<file path="src/rtl/cpu_accel_pkg.sv">
// Shared types for the accelerator request queue: request op, queued
// request record, queue FSM states and a saturating counter helper.
package cpu_accel_pkg;

  localparam int ACC_ADDR_W = 16;
  localparam int ACC_DATA_W = 32;

  typedef enum logic {
    ACC_RD = 1'b0,
    ACC_WR = 1'b1
  } accel_op_e;

  typedef struct packed {
    accel_op_e               op;
    logic [ACC_ADDR_W-1:0]   addr;
    logic [ACC_DATA_W-1:0]   wdata;
  } accel_req_t;

  typedef enum logic [1:0] {
    IDLE  = 2'd0,
    ISSUE = 2'd1,
    WAIT  = 2'd2
  } memq_state_e;

  function automatic logic [15:0] satInc16(input logic [15:0] value);
    return (value == 16'hFFFF) ? value : value + 16'd1;
  endfunction

endpackage

</file>
<file path="src/rtl/cpu_accel_memq_fifo.sv">
// Synchronous request FIFO. Pointers carry one wrap bit beyond the index so
// that full and empty are told apart by pointer equality plus the wrap bit.
module cpu_accel_memq_fifo
  import cpu_accel_pkg::*;
#(
  parameter int DEPTH = 8
) (
  input  logic                   clk_i,
  input  logic                   rst_i,
  input  logic                   push_i,
  input  accel_req_t             data_i,
  input  logic                   pop_i,
  output accel_req_t             data_o,
  output logic                   full_o,
  output logic                   empty_o,
  output logic [$clog2(DEPTH):0] count_o
);

  localparam int PTR_W = $clog2(DEPTH);

  accel_req_t       mem_q [DEPTH];
  logic [PTR_W:0]   wrPtr_q, wrPtr_d;
  logic [PTR_W:0]   rdPtr_q, rdPtr_d;
  logic             doPush, doPop;

  assign empty_o = (wrPtr_q == rdPtr_q);
  assign full_o  = (wrPtr_q[PTR_W] != rdPtr_q[PTR_W]) &&
                   (wrPtr_q[PTR_W-1:0] == rdPtr_q[PTR_W-1:0]);
  assign doPush  = push_i && !full_o;
  assign doPop   = pop_i && !empty_o;
  assign wrPtr_d = wrPtr_q + (PTR_W+1)'(doPush);
  assign rdPtr_d = rdPtr_q + (PTR_W+1)'(doPop);
  assign count_o = wrPtr_q - rdPtr_q;
  assign data_o  = mem_q[rdPtr_q[PTR_W-1:0]];

  // Advance read/write pointers; reset discards every stored entry.
  always_ff @(posedge clk_i) begin
    if (rst_i) begin
      wrPtr_q <= '0;
      rdPtr_q <= '0;
    end else begin
      wrPtr_q <= wrPtr_d;
      rdPtr_q <= rdPtr_d;
    end
  end

  // Entry storage needs no reset: only slots between the pointers are ever read.
  always_ff @(posedge clk_i) begin
    if (doPush) begin
      mem_q[wrPtr_q[PTR_W-1:0]] <= data_i;
    end
  end

endmodule

</file>
<file path="src/rtl/cpu_accel_memq.sv">
// Accelerator request queue in front of the data-memory arbiter accel port.
// Requests are buffered, issued one at a time, reissued when the arbiter
// drops them, and completed as a held read response or a write-ack pulse.
module cpu_accel_memq
  import cpu_accel_pkg::*;
#(
  parameter int DEPTH  = 8,
  parameter int ADDR_W = ACC_ADDR_W,
  parameter int DATA_W = ACC_DATA_W,
  parameter int RD_W   = 512
) (
  input  logic                   clk_i,
  input  logic                   rst_i,
  input  logic                   req_valid_i,
  output logic                   req_ready_o,
  input  logic                   req_wr_i,
  input  logic [ADDR_W-1:0]      req_addr_i,
  input  logic [DATA_W-1:0]      req_wdata_i,
  output logic [ADDR_W-1:0]      accel_addr_o,
  output logic [DATA_W-1:0]      accel_wrt_data_o,
  output logic                   accel_wrt_en_o,
  output logic                   accel_rd_en_o,
  input  logic                   accel_wrt_done_i,
  input  logic                   accel_rd_valid_i,
  input  logic [RD_W-1:0]        accel_rd_data_i,
  output logic                   rsp_valid_o,
  input  logic                   rsp_ready_i,
  output logic [RD_W-1:0]        rsp_data_o,
  output logic                   wr_ack_o,
  output logic [$clog2(DEPTH):0] q_count_o,
  output logic [15:0]            retry_cnt_o
);

  // ADDR_W and DATA_W must match the field widths of accel_req_t.
  accel_req_t   reqIn, head;
  logic         fifoFull, fifoEmpty, pop, matched, issuing;
  memq_state_e  state_q, state_d;
  logic         rspValid_q, rspValid_d;
  logic [RD_W-1:0] rspData_q, rspData_d;
  logic         wrAck_q, wrAck_d;
  logic [15:0]  retryCnt_q, retryCnt_d;

  assign reqIn = '{op: (req_wr_i ? ACC_WR : ACC_RD), addr: req_addr_i, wdata: req_wdata_i};

  cpu_accel_memq_fifo #(.DEPTH(DEPTH)) u_fifo (
    .clk_i   (clk_i),
    .rst_i   (rst_i),
    .push_i  (req_valid_i),
    .data_i  (reqIn),
    .pop_i   (pop),
    .data_o  (head),
    .full_o  (fifoFull),
    .empty_o (fifoEmpty),
    .count_o (q_count_o)
  );

  assign issuing          = (state_q == ISSUE);
  assign accel_addr_o     = issuing ? head.addr  : '0;
  assign accel_wrt_data_o = issuing ? head.wdata : '0;
  assign accel_wrt_en_o   = issuing && (head.op == ACC_WR);
  assign accel_rd_en_o    = issuing && (head.op == ACC_RD);
  assign req_ready_o      = !fifoFull;
  assign rsp_valid_o      = rspValid_q;
  assign rsp_data_o       = rspData_q;
  assign wr_ack_o         = wrAck_q;
  assign retry_cnt_o      = retryCnt_q;

  // Issue FSM: a read waits in IDLE while the response slot is occupied, so a
  // new read completion can never collide with a response still being held.
  always_comb begin
    state_d    = state_q;
    pop        = 1'b0;
    matched    = 1'b0;
    rspValid_d = rspValid_q && !rsp_ready_i;
    rspData_d  = rspData_q;
    wrAck_d    = 1'b0;
    retryCnt_d = retryCnt_q;
    case (state_q)
      IDLE: begin
        if (!fifoEmpty && !((head.op == ACC_RD) && rspValid_q)) begin
          state_d = ISSUE;
        end
      end
      ISSUE: begin
        state_d = WAIT;
      end
      WAIT: begin
        matched = (head.op == ACC_WR) ? accel_wrt_done_i : accel_rd_valid_i;
        if (matched) begin
          pop     = 1'b1;
          state_d = IDLE;
          if (head.op == ACC_RD) begin
            rspValid_d = 1'b1;
            rspData_d  = accel_rd_data_i;
          end else begin
            wrAck_d = 1'b1;
          end
        end else begin
          retryCnt_d = satInc16(retryCnt_q);
          state_d    = ISSUE;
        end
      end
      default: state_d = IDLE;
    endcase
  end

  // State, response, ack and retry registers; reset abandons any in-flight access.
  always_ff @(posedge clk_i) begin
    if (rst_i) begin
      state_q    <= IDLE;
      rspValid_q <= 1'b0;
      rspData_q  <= '0;
      wrAck_q    <= 1'b0;
      retryCnt_q <= '0;
    end else begin
      state_q    <= state_d;
      rspValid_q <= rspValid_d;
      rspData_q  <= rspData_d;
      wrAck_q    <= wrAck_d;
      retryCnt_q <= retryCnt_d;
    end
  end

endmodule

</file>
<file path="config.mk">
export PLATFORM = ihp-sg13g2
export DESIGN_NAME = cpu_accel_memq
export DESIGN_NICKNAME = d
export VERILOG_FILES = /design/src/rtl/cpu_accel_pkg.sv /design/src/rtl/cpu_accel_memq_fifo.sv /design/src/rtl/cpu_accel_memq.sv
export SDC_FILE = /design/constraint.sdc
export NUM_CORES = 1
export LEC_CHECK = 0
export ABC_AREA = 1
export BUFFER_PORTS_ARGS = -buffer_cell sg13g2_buf_2
export CORE_UTILIZATION = 45
export CTS_CLUSTER_SIZE = 7
export DETAILED_ROUTE_END_ITERATION = 8
export PLACE_DENSITY = 0.72
export SYNTH_ARGS = -nofsm -noshare
export SYNTH_HDL_FRONTEND = slang
export SYNTH_HIERARCHICAL = 1
export SYNTH_SLANG_ARGS = --single-unit
export TNS_END_PERCENT = 50
</file>
<file path="constraint.sdc">
create_clock -name clk_i -period 2.1 [get_ports clk_i]
set_clock_uncertainty 0.1 [all_clocks]
set_input_delay 0.315 -clock clk_i [delete_from_list [all_inputs] [get_ports clk_i]]
set_output_delay 0.315 -clock clk_i [all_outputs]
set_load 0.03 [all_outputs]
</file>
==> results.yml, run 1 <==
run_status:
  status: "finished, violations left"
  failed_checks: "fanout limit"
final_layout:
  multi_input_area_um2: 23020
  final-seq-area_um2: 45660
  nets: 8109
  drive_gt1_share_pct: 21.82
  fillers: 7094
  instances_no_fill: 7549
  area_delta_synth_final_pct: 49.40
floorplanning:
  rows: 108
  io-pin-count: 1152
  dieArea_um2: 198500
  die_width_um: 445.6
  nWellTaps: 0
  initial_core_util_pct: 45.33
  design.core.area_um2: 167300
  die_y_um: 445.6
clock_network:
  clkSlewWorstSetupHoldPaths_ns: 0.02
  cts.htree.levels: 5
  cts.sinks: 932
  cts_made_buffers: 183
  cts-root-buf: "buf_16"
  clock_path_buffers: 4
  cts_tree: "built"
  clk_latency_ns: 0.41
synthesis:
  synth_cell_types: 28
  synthMuxAreaShare_pct: 1.172
  netlist_instances: 4518
  synthXorXnorAreaFrac_pct: 0.2296
  synth_compound_area_share_pct: 21.98
  ys_seq_elements: 932
  synth_seq_area_share_pct: 60.19
  synth_warnings: 4
  synth_comb_area_leader: "compound AO/OA/AOI/OAI gates"
  syn_area_per_cell_um2: 16.79
  netlist_area_um2: 75850
  synthSimpleGateAreaFrac_pct: 6.604
power_and_ir_drop:
  power.density_nw_per_um2: 453.3
  finalPower_w: 0.05137
  peakVddDrop_uv: 26400
  p_leak_nw: 4472
place:
  dp_hpwl_mm: 203.6
  io_buffer_count: 1151
  gp_congestion: 0.6156
  dp_cells: 6848
worst_setup_path:
  end_kind: "register"
  rr_worst_depth: 16
  cp_max_fo: 8
  worstPathRequired_ns: 2.28
  critPathKind: "reg -> reg"
  arrival_ns: 2.27
  critPathLaunchType: "register"
drt:
  dr.pass1.iters: 5
  drt_iter0_drc: 5131
  wl_per_cell_um: 37.61
  via_per_inst: 6.130
  via_count: 46270
  wl_mm: 283.9
  drtAntennaViolNets: 0
  drc: 0
grt:
  grt_pass1_wl_mm: 384.6
  gr-total-overflow: 0
  antenna_found_initial: 4
  grtUsageTotal_pct: 17.50
  grt_max_degree: 17
  grt_pass1_vias: 43610
sta:
  rsz0062_at_grt: "true"
  period_share_pct: 99.50
  tns_ns: 0
  period_needed_ns: 2.090
  worst_pin_slew_ns: 0.3842
  slew_viol_final: 0
  max_slew_margin_pct: 84.68
  hold_violations: 0
  drv_fanout: 1
  finalSetupViolCount: 0
  max_freq_mhz: 478.6
hold_path:
  holdPathStages: 3
  hold_class: "in -> reg"
job:
  maxCapViolCount: 0
sequential cells by signal (all words and copies together), names as in the netlist:
name,count
rsp_data_o,512
u_fifo/mem_q,392
retry_cnt_o,16
u_fifo/rdPtr_q,4
u_fifo/wrPtr_q,4
state_q,2
rsp_valid_o,1
wr_ack_o,1
power by group:
group | switching, W | total [W] | internal [W]
Sequential | 0.000613 | 0.0268 | 0.0262
Combinational | 0.00304 | 0.00516 | 0.00212
Clock | 0.00625 | 0.0194 | 0.0132
Total | 0.00991 | 0.0514 | 0.0415
final timing paths:
| check | from | to | slack (ns) |
|---|---|---|---|
| setup / recovery | u_fifo/rdPtr_q[2] | rsp_data_o[252] | 0.01 |
| hold / removal | accel_rd_data_i[51] | rsp_data_o[51] | 0.08 |
| setup reg to reg | u_fifo/rdPtr_q[2] | rsp_data_o[252] | 0.01 |
| hold reg to reg | rsp_data_o[328] | rsp_data_o[328] | 0.18 |
kinds of logic (layout without fill, tap and decap cells):
family	after synthesis	after routing
other	2	933
multiplexers	49	49
buffers and inverters	1041	3141
AO/OA/AOI/OAI	1834	1834
AND/OR/NAND/NOR	648	648
flip-flops	932	932
XOR/XNOR	12	12
synthesized netlist by cell type:
cell / number / share of area, %
a21oi_2: 6 / 0.11
dfrbpq_1: 932 / 60
inv_2: 2 / 0.019
buf_4: 38 / 0.73
nand3_1: 17 / 0.20
and3_1: 1 / 0.017
nand2_1: 421 / 4.0
xor2_1: 3 / 0.057
buf_16: 3 / 0.18
buf_2: 20 / 0.24
nor3_2: 8 / 0.17
nor2b_1: 55 / 0.66
inv_1: 687 / 4.9
nor2b_2: 3 / 0.050
buf_8: 43 / 1.3
tiehi: 2 / 0.019
a21oi_1: 626 / 7.5
o21ai_1: 1202 / 14
nor2_1: 115 / 1.1
and2_1: 1 / 0.012
nand2_2: 12 / 0.17
nor2_2: 2 / 0.029
xnor2_1: 9 / 0.17
mux2_1: 49 / 1.2
nand2b_1: 3 / 0.036
buf_1: 248 / 2.4
nand4_1: 3 / 0.043
nor3_1: 7 / 0.084
routing by layer:
metal	vias up	global-route usage, %	routed length (µm)
Metal1	20690	-	-
Metal3	3490	25.14	112700
Metal5	-	1.300	7576
Metal4	515	5.799	40780
Metal2	21580	39.46	122800
worst max-delay path: stages, from the launching register on:
cell and delay [ns]:
dfrbpq_2 0.20, inv_4 0.05, buf_8 0.08, buf_1 0.10, a21oi_1 0.08, o21ai_1 0.06, o21ai_1 0.07, mux2_2 0.16
nor2b_2 0.08, nand2_2 0.09, buf_8 0.11, buf_8 0.09, buf_2 0.12, buf_2 0.14, buf_4 0.12, o21ai_1 0.20
a21oi_1 0.10
timing repair:
item / in CTS / in global routing
endpoints found under the setup margin: 50 / 357
setup buffers: 3 / 14
pin swaps: 1 / 18
gates resized for setup: 187 / 185
hold endpoints to repair: 492 / 0
hold buffers: 492 / 0
per-stage QoR:
step | area [µm²] | utilization [%] | hold WS (ns) | setup slack [ns]
finish | 113300 | 67.72 | 0.08001 | 0.01047
global route | 113300 | 67.72 | 0.01824 | -0.08861
CTS | 111900 | 66.89 | 0.002137 | -0.03663
detailed placement | 94290 | 56.35 | 0.1762 | -0.02537
global placement | 94290 | 56.34 | 0.1729 | 0.03336
floorplan | 82600 | - | 0.1666 | 0.2041
cell usage in the layout, fill, tap and decap left out, types with 6 or more instances in the layout:
cell type and instances:
nand3_1 17, dfrbpq_1 930, buf_2 1219, buf_16 214, nor2b_1 32, mux2_2 6, nand2_2 13, tiehi 932
o21ai_1 1202, buf_8 72, nor3_2 8, inv_1 686, buf_4 41, nand2_1 420, dlygate4sd3_1 492, mux2_1 43
nor2b_2 26, a21oi_1 593, buf_1 413, a21oi_2 39, nor2_1 114, nor3_1 7, xnor2_1 9
area by class of cell:
type / count / share of cell area, %
sequential: 932 / 40.29
timing repair buffer: 2261 / 22.48
multi-input combinational: 2543 / 20.32
clock buffer: 190 / 7.605
tie: 932 / 5.969
inverter: 689 / 3.329
clock inverter: 1 / 0.004803
antenna: 1 / 0.004803
Note: power is estimated with default switching activity, not from simulation.
==> run 2: changes to the inputs <==
- CTS_BUF_LIST: unset -> sg13g2_buf_4 sg13g2_buf_8
==> run 2 against run 1 <==
Net effect: the flow finishes with violations (fanout limit, setup timing); die area unchanged; clock power decreased by 39%; register-to-register slack got worse by 0.04 ns; highest routed layer unchanged.
==> results.yml, run 2 (same netlist as run 1, synthesis figures left out) <==
worst_setup_path:
  arrival_ns: 2.36
  slowest_delay_ns: 0.20
  ff2ff_setup_slack_ns: -0.03
  critPathTopFamily: "buffers and inverters"
  crit_chain: "inv_4, buf_8, buf_1, o21ai_1, o21ai_1, mux2_2, buf_1, nor2b_2, nand2_2, buf_8, buf_8, buf_4, buf_2, buf_2, o21ai_1, a21oi_1"
  path_buf_inv: 9
  cp_max_fo: 8
  worstPathRequired_ns: 2.33
  critPathLaunchType: "register"
  critPathKind: "reg -> reg"
  end_kind: "register"
  cp_slowest_cell: "dfrbpq_2"
floorplanning:
  rows: 108
  die_width_um: 445.6
  design.core.area_um2: 167300
  nWellTaps: 0
  initial_core_util_pct: 45.33
  dieArea_um2: 198500
  die_y_um: 445.6
  io-pin-count: 1152
final_layout:
  final_cell_mix: "buf_2, o21ai_1, tiehi"
  largest_register_ff_count: 512
  final_util_pct: 66.10
  nets: 8144
  fillers: 7462
  mostFrequentLayoutCell: "buf_2"
  instances_no_fill: 7587
  area_delta_synth_final_pct: 45.83
  drive_gt1_share_pct: 22.58
sta:
  rsz0062_at_grt: "true"
  fin_ws_ns: -0.02830
  slew_viol_final: 0
  tns_ns: -0.02830
  finalSetupViolCount: 1
  max_slew_margin_pct: 84.47
  max_freq_mhz: 469.9
  period_share_pct: 101.3
  drv_fanout: 1
  hold_violations: 0
  worst_pin_slew_ns: 0.3894
  period_needed_ns: 2.128
drt:
  wl_mm: 290.2
  drt_iter0_drc: 5615
  via_count: 47000
  wl_per_cell_um: 38.26
  drc: 0
  dr.pass1.iters: 6
  drtAntennaViolNets: 0
  via_per_inst: 6.195
clock_network:
  cts.htree.levels: 5
  cts_made_buffers: 183
  clk_latency_ns: 0.47
  clkSlewWorstSetupHoldPaths_ns: 0.04
  cts_tree: "built"
  clock_path_buffers: 4
  cts.sinks: 932
  cts-root-buf: "buf_8"
job:
  maxCapViolCount: 0
place:
  pre_cts_ws_ns: -0.02537
  dp_hpwl_mm: 203.6
  io_buffer_count: 1151
  gp_congestion: 0.6156
  dp_cells: 6848
run_status:
  status: "finished, violations left"
  failed_checks: "fanout limit, setup timing"
power_and_ir_drop:
  power.density_nw_per_um2: 396.8
  peakVddDrop_uv: 12480
  p_leak_nw: 4515
grt:
  antenna_found_initial: 6
  gr-total-overflow: 0
  grt_pass1_vias: 43170
  grt_pass1_wl_mm: 373.9
  grt_max_degree: 17
  grtUsageTotal_pct: 16.96
hold_path:
  hold_class: "in -> reg"
[run 2: tightest hold or removal path: cells and delay by family]
family,cells,cell delay [ns]
AO/OA/AOI/OAI,1,0.09
buffers and inverters,2,0.19
[run 2: stage by stage]
| stage | hold WS, ns | instance area (µm²) | total power [W] |
|---|---|---|---|
| after detailed placement | 0.1762 | 94290 | 0.03101 |
| after CTS | 0.0003602 | 108900 | 0.04303 |
| after global placement | 0.1729 | 94290 | 0.03088 |
| final | 0.06975 | 110600 | 0.04389 |
| after floorplan | 0.1666 | 82600 | 0.02916 |
| after global routing | 0.004178 | 110600 | 0.04487 |
[run 2: worst paths after layout]
check,start,end,depth (start not counted)
worst min-delay path,req_addr_i[13],u_fifo/mem_q[3][45],3
worst min register to register,rsp_data_o[90],rsp_data_o[90],2
worst max-delay path,u_fifo/rdPtr_q[2],rsp_data_o[383],16
worst max register to register,u_fifo/rdPtr_q[2],rsp_data_o[383],16
[run 2: report_power, final]
| part | switching (W) | internal [W] | total, W |
|---|---|---|---|
| clock network | 0.00519 | 0.00664 | 0.0118 |
| registers | 0.000613 | 0.0261 | 0.0267 |
| logic | 0.00311 | 0.00221 | 0.00531 |
[run 2: repair_timing]
action / CTS / global route
endpoints found under the hold margin: 553 / 10
hold buffers: 505 / 10
setup endpoints to repair: 52 / 433
gates resized for setup: 274 / 232
pin swaps: 4 / 42
setup buffers: 15 / 14
[run 2: cell type report]
cell class              instances  area [µm²]  share of cell area [%]
clock buffers                 189        4458                   4.030
tie cells                     932        6764                   6.115
multi-input cells            2543       23140                   20.92
flip-flops and latches        932       45660                   41.28
inverters                     689        3765                   3.404
diodes                          4       21.77                 0.01968
clock inverters                 2       18.14                 0.01640
repair buffers               2296       26790                   24.22
[run 2: routing by layer]
layer   track usage [%]  up-vias  wire (µm)
Metal5            1.347        -       8107
Metal3            24.75     3850     113300
Metal2            37.83    21710     123300
Metal1                -    20750          -
Metal4            5.455      692      45470
==> run 3: changes to the inputs <==
- SKIP_CTS_REPAIR_TIMING: unset -> 1
==> run 3 against run 2 <==
Net effect: the flow still finishes with violations (fanout limit, setup timing); combinational power is essentially flat; cell count rose by 0.14%; register-to-register slack barely moved; highest routed layer unchanged.
==> results.yml, run 3 (same netlist as run 1, synthesis figures left out) <==
final_layout:
  mostFrequentLayoutCell: "o21ai_1"
  area_delta_synth_final_pct: 46.07
  largest_register_ff_count: 512
  stdcell_area_um2: 110800
  nets: 8159
  drive_gt1_share_pct: 22.30
  antenna_cells: 0
  final_cell_mix: "o21ai_1, buf_2, tiehi"
sta:
  drv_fanout: 1
  slew_viol_final: 0
  max_slew_margin_pct: 84.73
  rsz0062_at_grt: "true"
  finalSetupViolCount: 6
  period_needed_ns: 2.141
  hold_violations: 0
  worst_pin_slew_ns: 0.3830
  period_share_pct: 101.9
  fin_ws_ns: -0.04095
  max_freq_mhz: 467.1
place:
  io_buffer_count: 1151
  gp_congestion: 0.6156
  postPlaceCellArea_um2: 94290
  dp_hpwl_mm: 203.6
floorplanning:
  die_width_um: 445.6
  die_y_um: 445.6
  dieArea_um2: 198500
  nWellTaps: 0
  design.core.area_um2: 167300
  rows: 108
  io-pin-count: 1152
  initial_core_util_pct: 45.33
power_and_ir_drop:
  power.density_nw_per_um2: 395.1
  p_leak_nw: 4510
  peakVddDrop_uv: 23690
  finalPower_w: 0.04378
worst_setup_path:
  cp_common_cell: "buf_1"
  cp_max_fo: 7
  critPathLaunchType: "register"
  arrival_ns: 2.40
  end_kind: "register"
  critPathTopFamily: "buffers and inverters"
  crit_chain: "inv_4, buf_8, buf_1, o21ai_1, o21ai_1, mux2_1, nor2b_1, nand2_2, buf_8, buf_8, buf_1, buf_1, buf_1, o21ai_1, a21oi_1"
  critPathKind: "reg -> reg"
  worstPathRequired_ns: 2.36
  cp_slowest_cell: "dfrbpq_2"
  slowest_delay_ns: 0.22
  path_buf_inv: 8
grt:
  antenna_found_initial: 4
  gr-total-overflow: 0
  grt_pass1_vias: 38350
  grt_pass1_wl_mm: 326.5
  grtUsageTotal_pct: 14.89
  grt_max_degree: 17
drt:
  wl_metal2_mm: 123.7
  route.metal4.wl_mm: 35.90
  drtAntennaViolNets: 0
  via_per_inst: 6.059
  dr.pass1.iters: 5
  drt_iter0_drc: 5179
  wl_metal3_mm: 114.3
  wl_mm: 278.3
  drc: 0
  via_count: 46040
  wl_per_cell_um: 36.63
hold_path:
  hold_class: "in -> reg"
clock_network:
  cts.htree.levels: 5
  cts_made_buffers: 183
  cts_tree: "built"
  clk_latency_ns: 0.46
  clkSlewWorstSetupHoldPaths_ns: 0.04
  cts-root-buf: "buf_8"
  cts.sinks: 932
  clock_path_buffers: 4
run_status:
  failed_checks: "fanout limit, setup timing"
  status: "finished, violations left"
job:
  maxCapViolCount: 0
run 3: changes by cell type in the layout (fill, tap and decap cells not counted), sizes merged:
cell and delta:
antennanp -4, dlygate4sd3 +20, buf -5
run 3: worst paths after layout:
kind                            start         endpoint  slack (ns)  cells after the start
setup / recovery    u_fifo/rdPtr_q[2]  rsp_data_o[210]       -0.04                     15
hold / removal    accel_rd_data_i[79]   rsp_data_o[79]        0.05                      3
setup reg to reg    u_fifo/rdPtr_q[2]  rsp_data_o[210]       -0.04                     15
hold reg to reg       rsp_data_o[328]  rsp_data_o[328]        0.19                      2
run 3: cell type report:
| class | count | area [µm²] |
|---|---|---|
| fill | 7444 | 56550 |
| sequential | 932 | 45660 |
| timing repair buffer | 2311 | 26900 |
| multi-input combinational | 2543 | 23230 |
| tie | 932 | 6764 |
| clock buffer | 189 | 4458 |
| inverter | 689 | 3772 |
| clock inverter | 2 | 18.14 |
run 3: tightest hold or removal path, delay by kind of cell:
kind | cells | cell delay, ns
AOI/OAI and AO/OA | 2 | 0.15
buffers and inverters | 1 | 0.10
run 3: stage by stage:
| stage | utilization, % | TNS (ns) | hold slack [ns] | std cells | setup WS [ns] |
|---|---|---|---|---|---|
| floorplan | - | 0 | 0.1666 | 5448 | 0.2041 |
| global placement | 56.34 | 0 | 0.1729 | 6847 | 0.03336 |
| detailed placement | 56.35 | -0.02988 | 0.1762 | 6848 | -0.02537 |
| CTS | 59.02 | -16.73 | -0.1864 | 7039 | -0.5755 |
| global route | 66.21 | -12.82 | -0.02531 | 7598 | -0.2390 |
| finish | 66.21 | -0.08722 | 0.05002 | 7598 | -0.04095 |
run 3: metal layers:
layer	vias to the layer above	GRT usage, %	share of wire, %
Metal1	20790	-	-
Metal2	21520	35.06	44
Metal3	3341	23.93	41
Metal4	396	1.381	13
Metal5	-	0.2456	1.6
run 3: where the power goes:
part / switching [W] / total, W / internal [W]
Combinational: 0.00308 / 0.00532 / 0.00224
Clock: 0.00507 / 0.0117 / 0.00664
Sequential: 0.000608 / 0.0267 / 0.0261
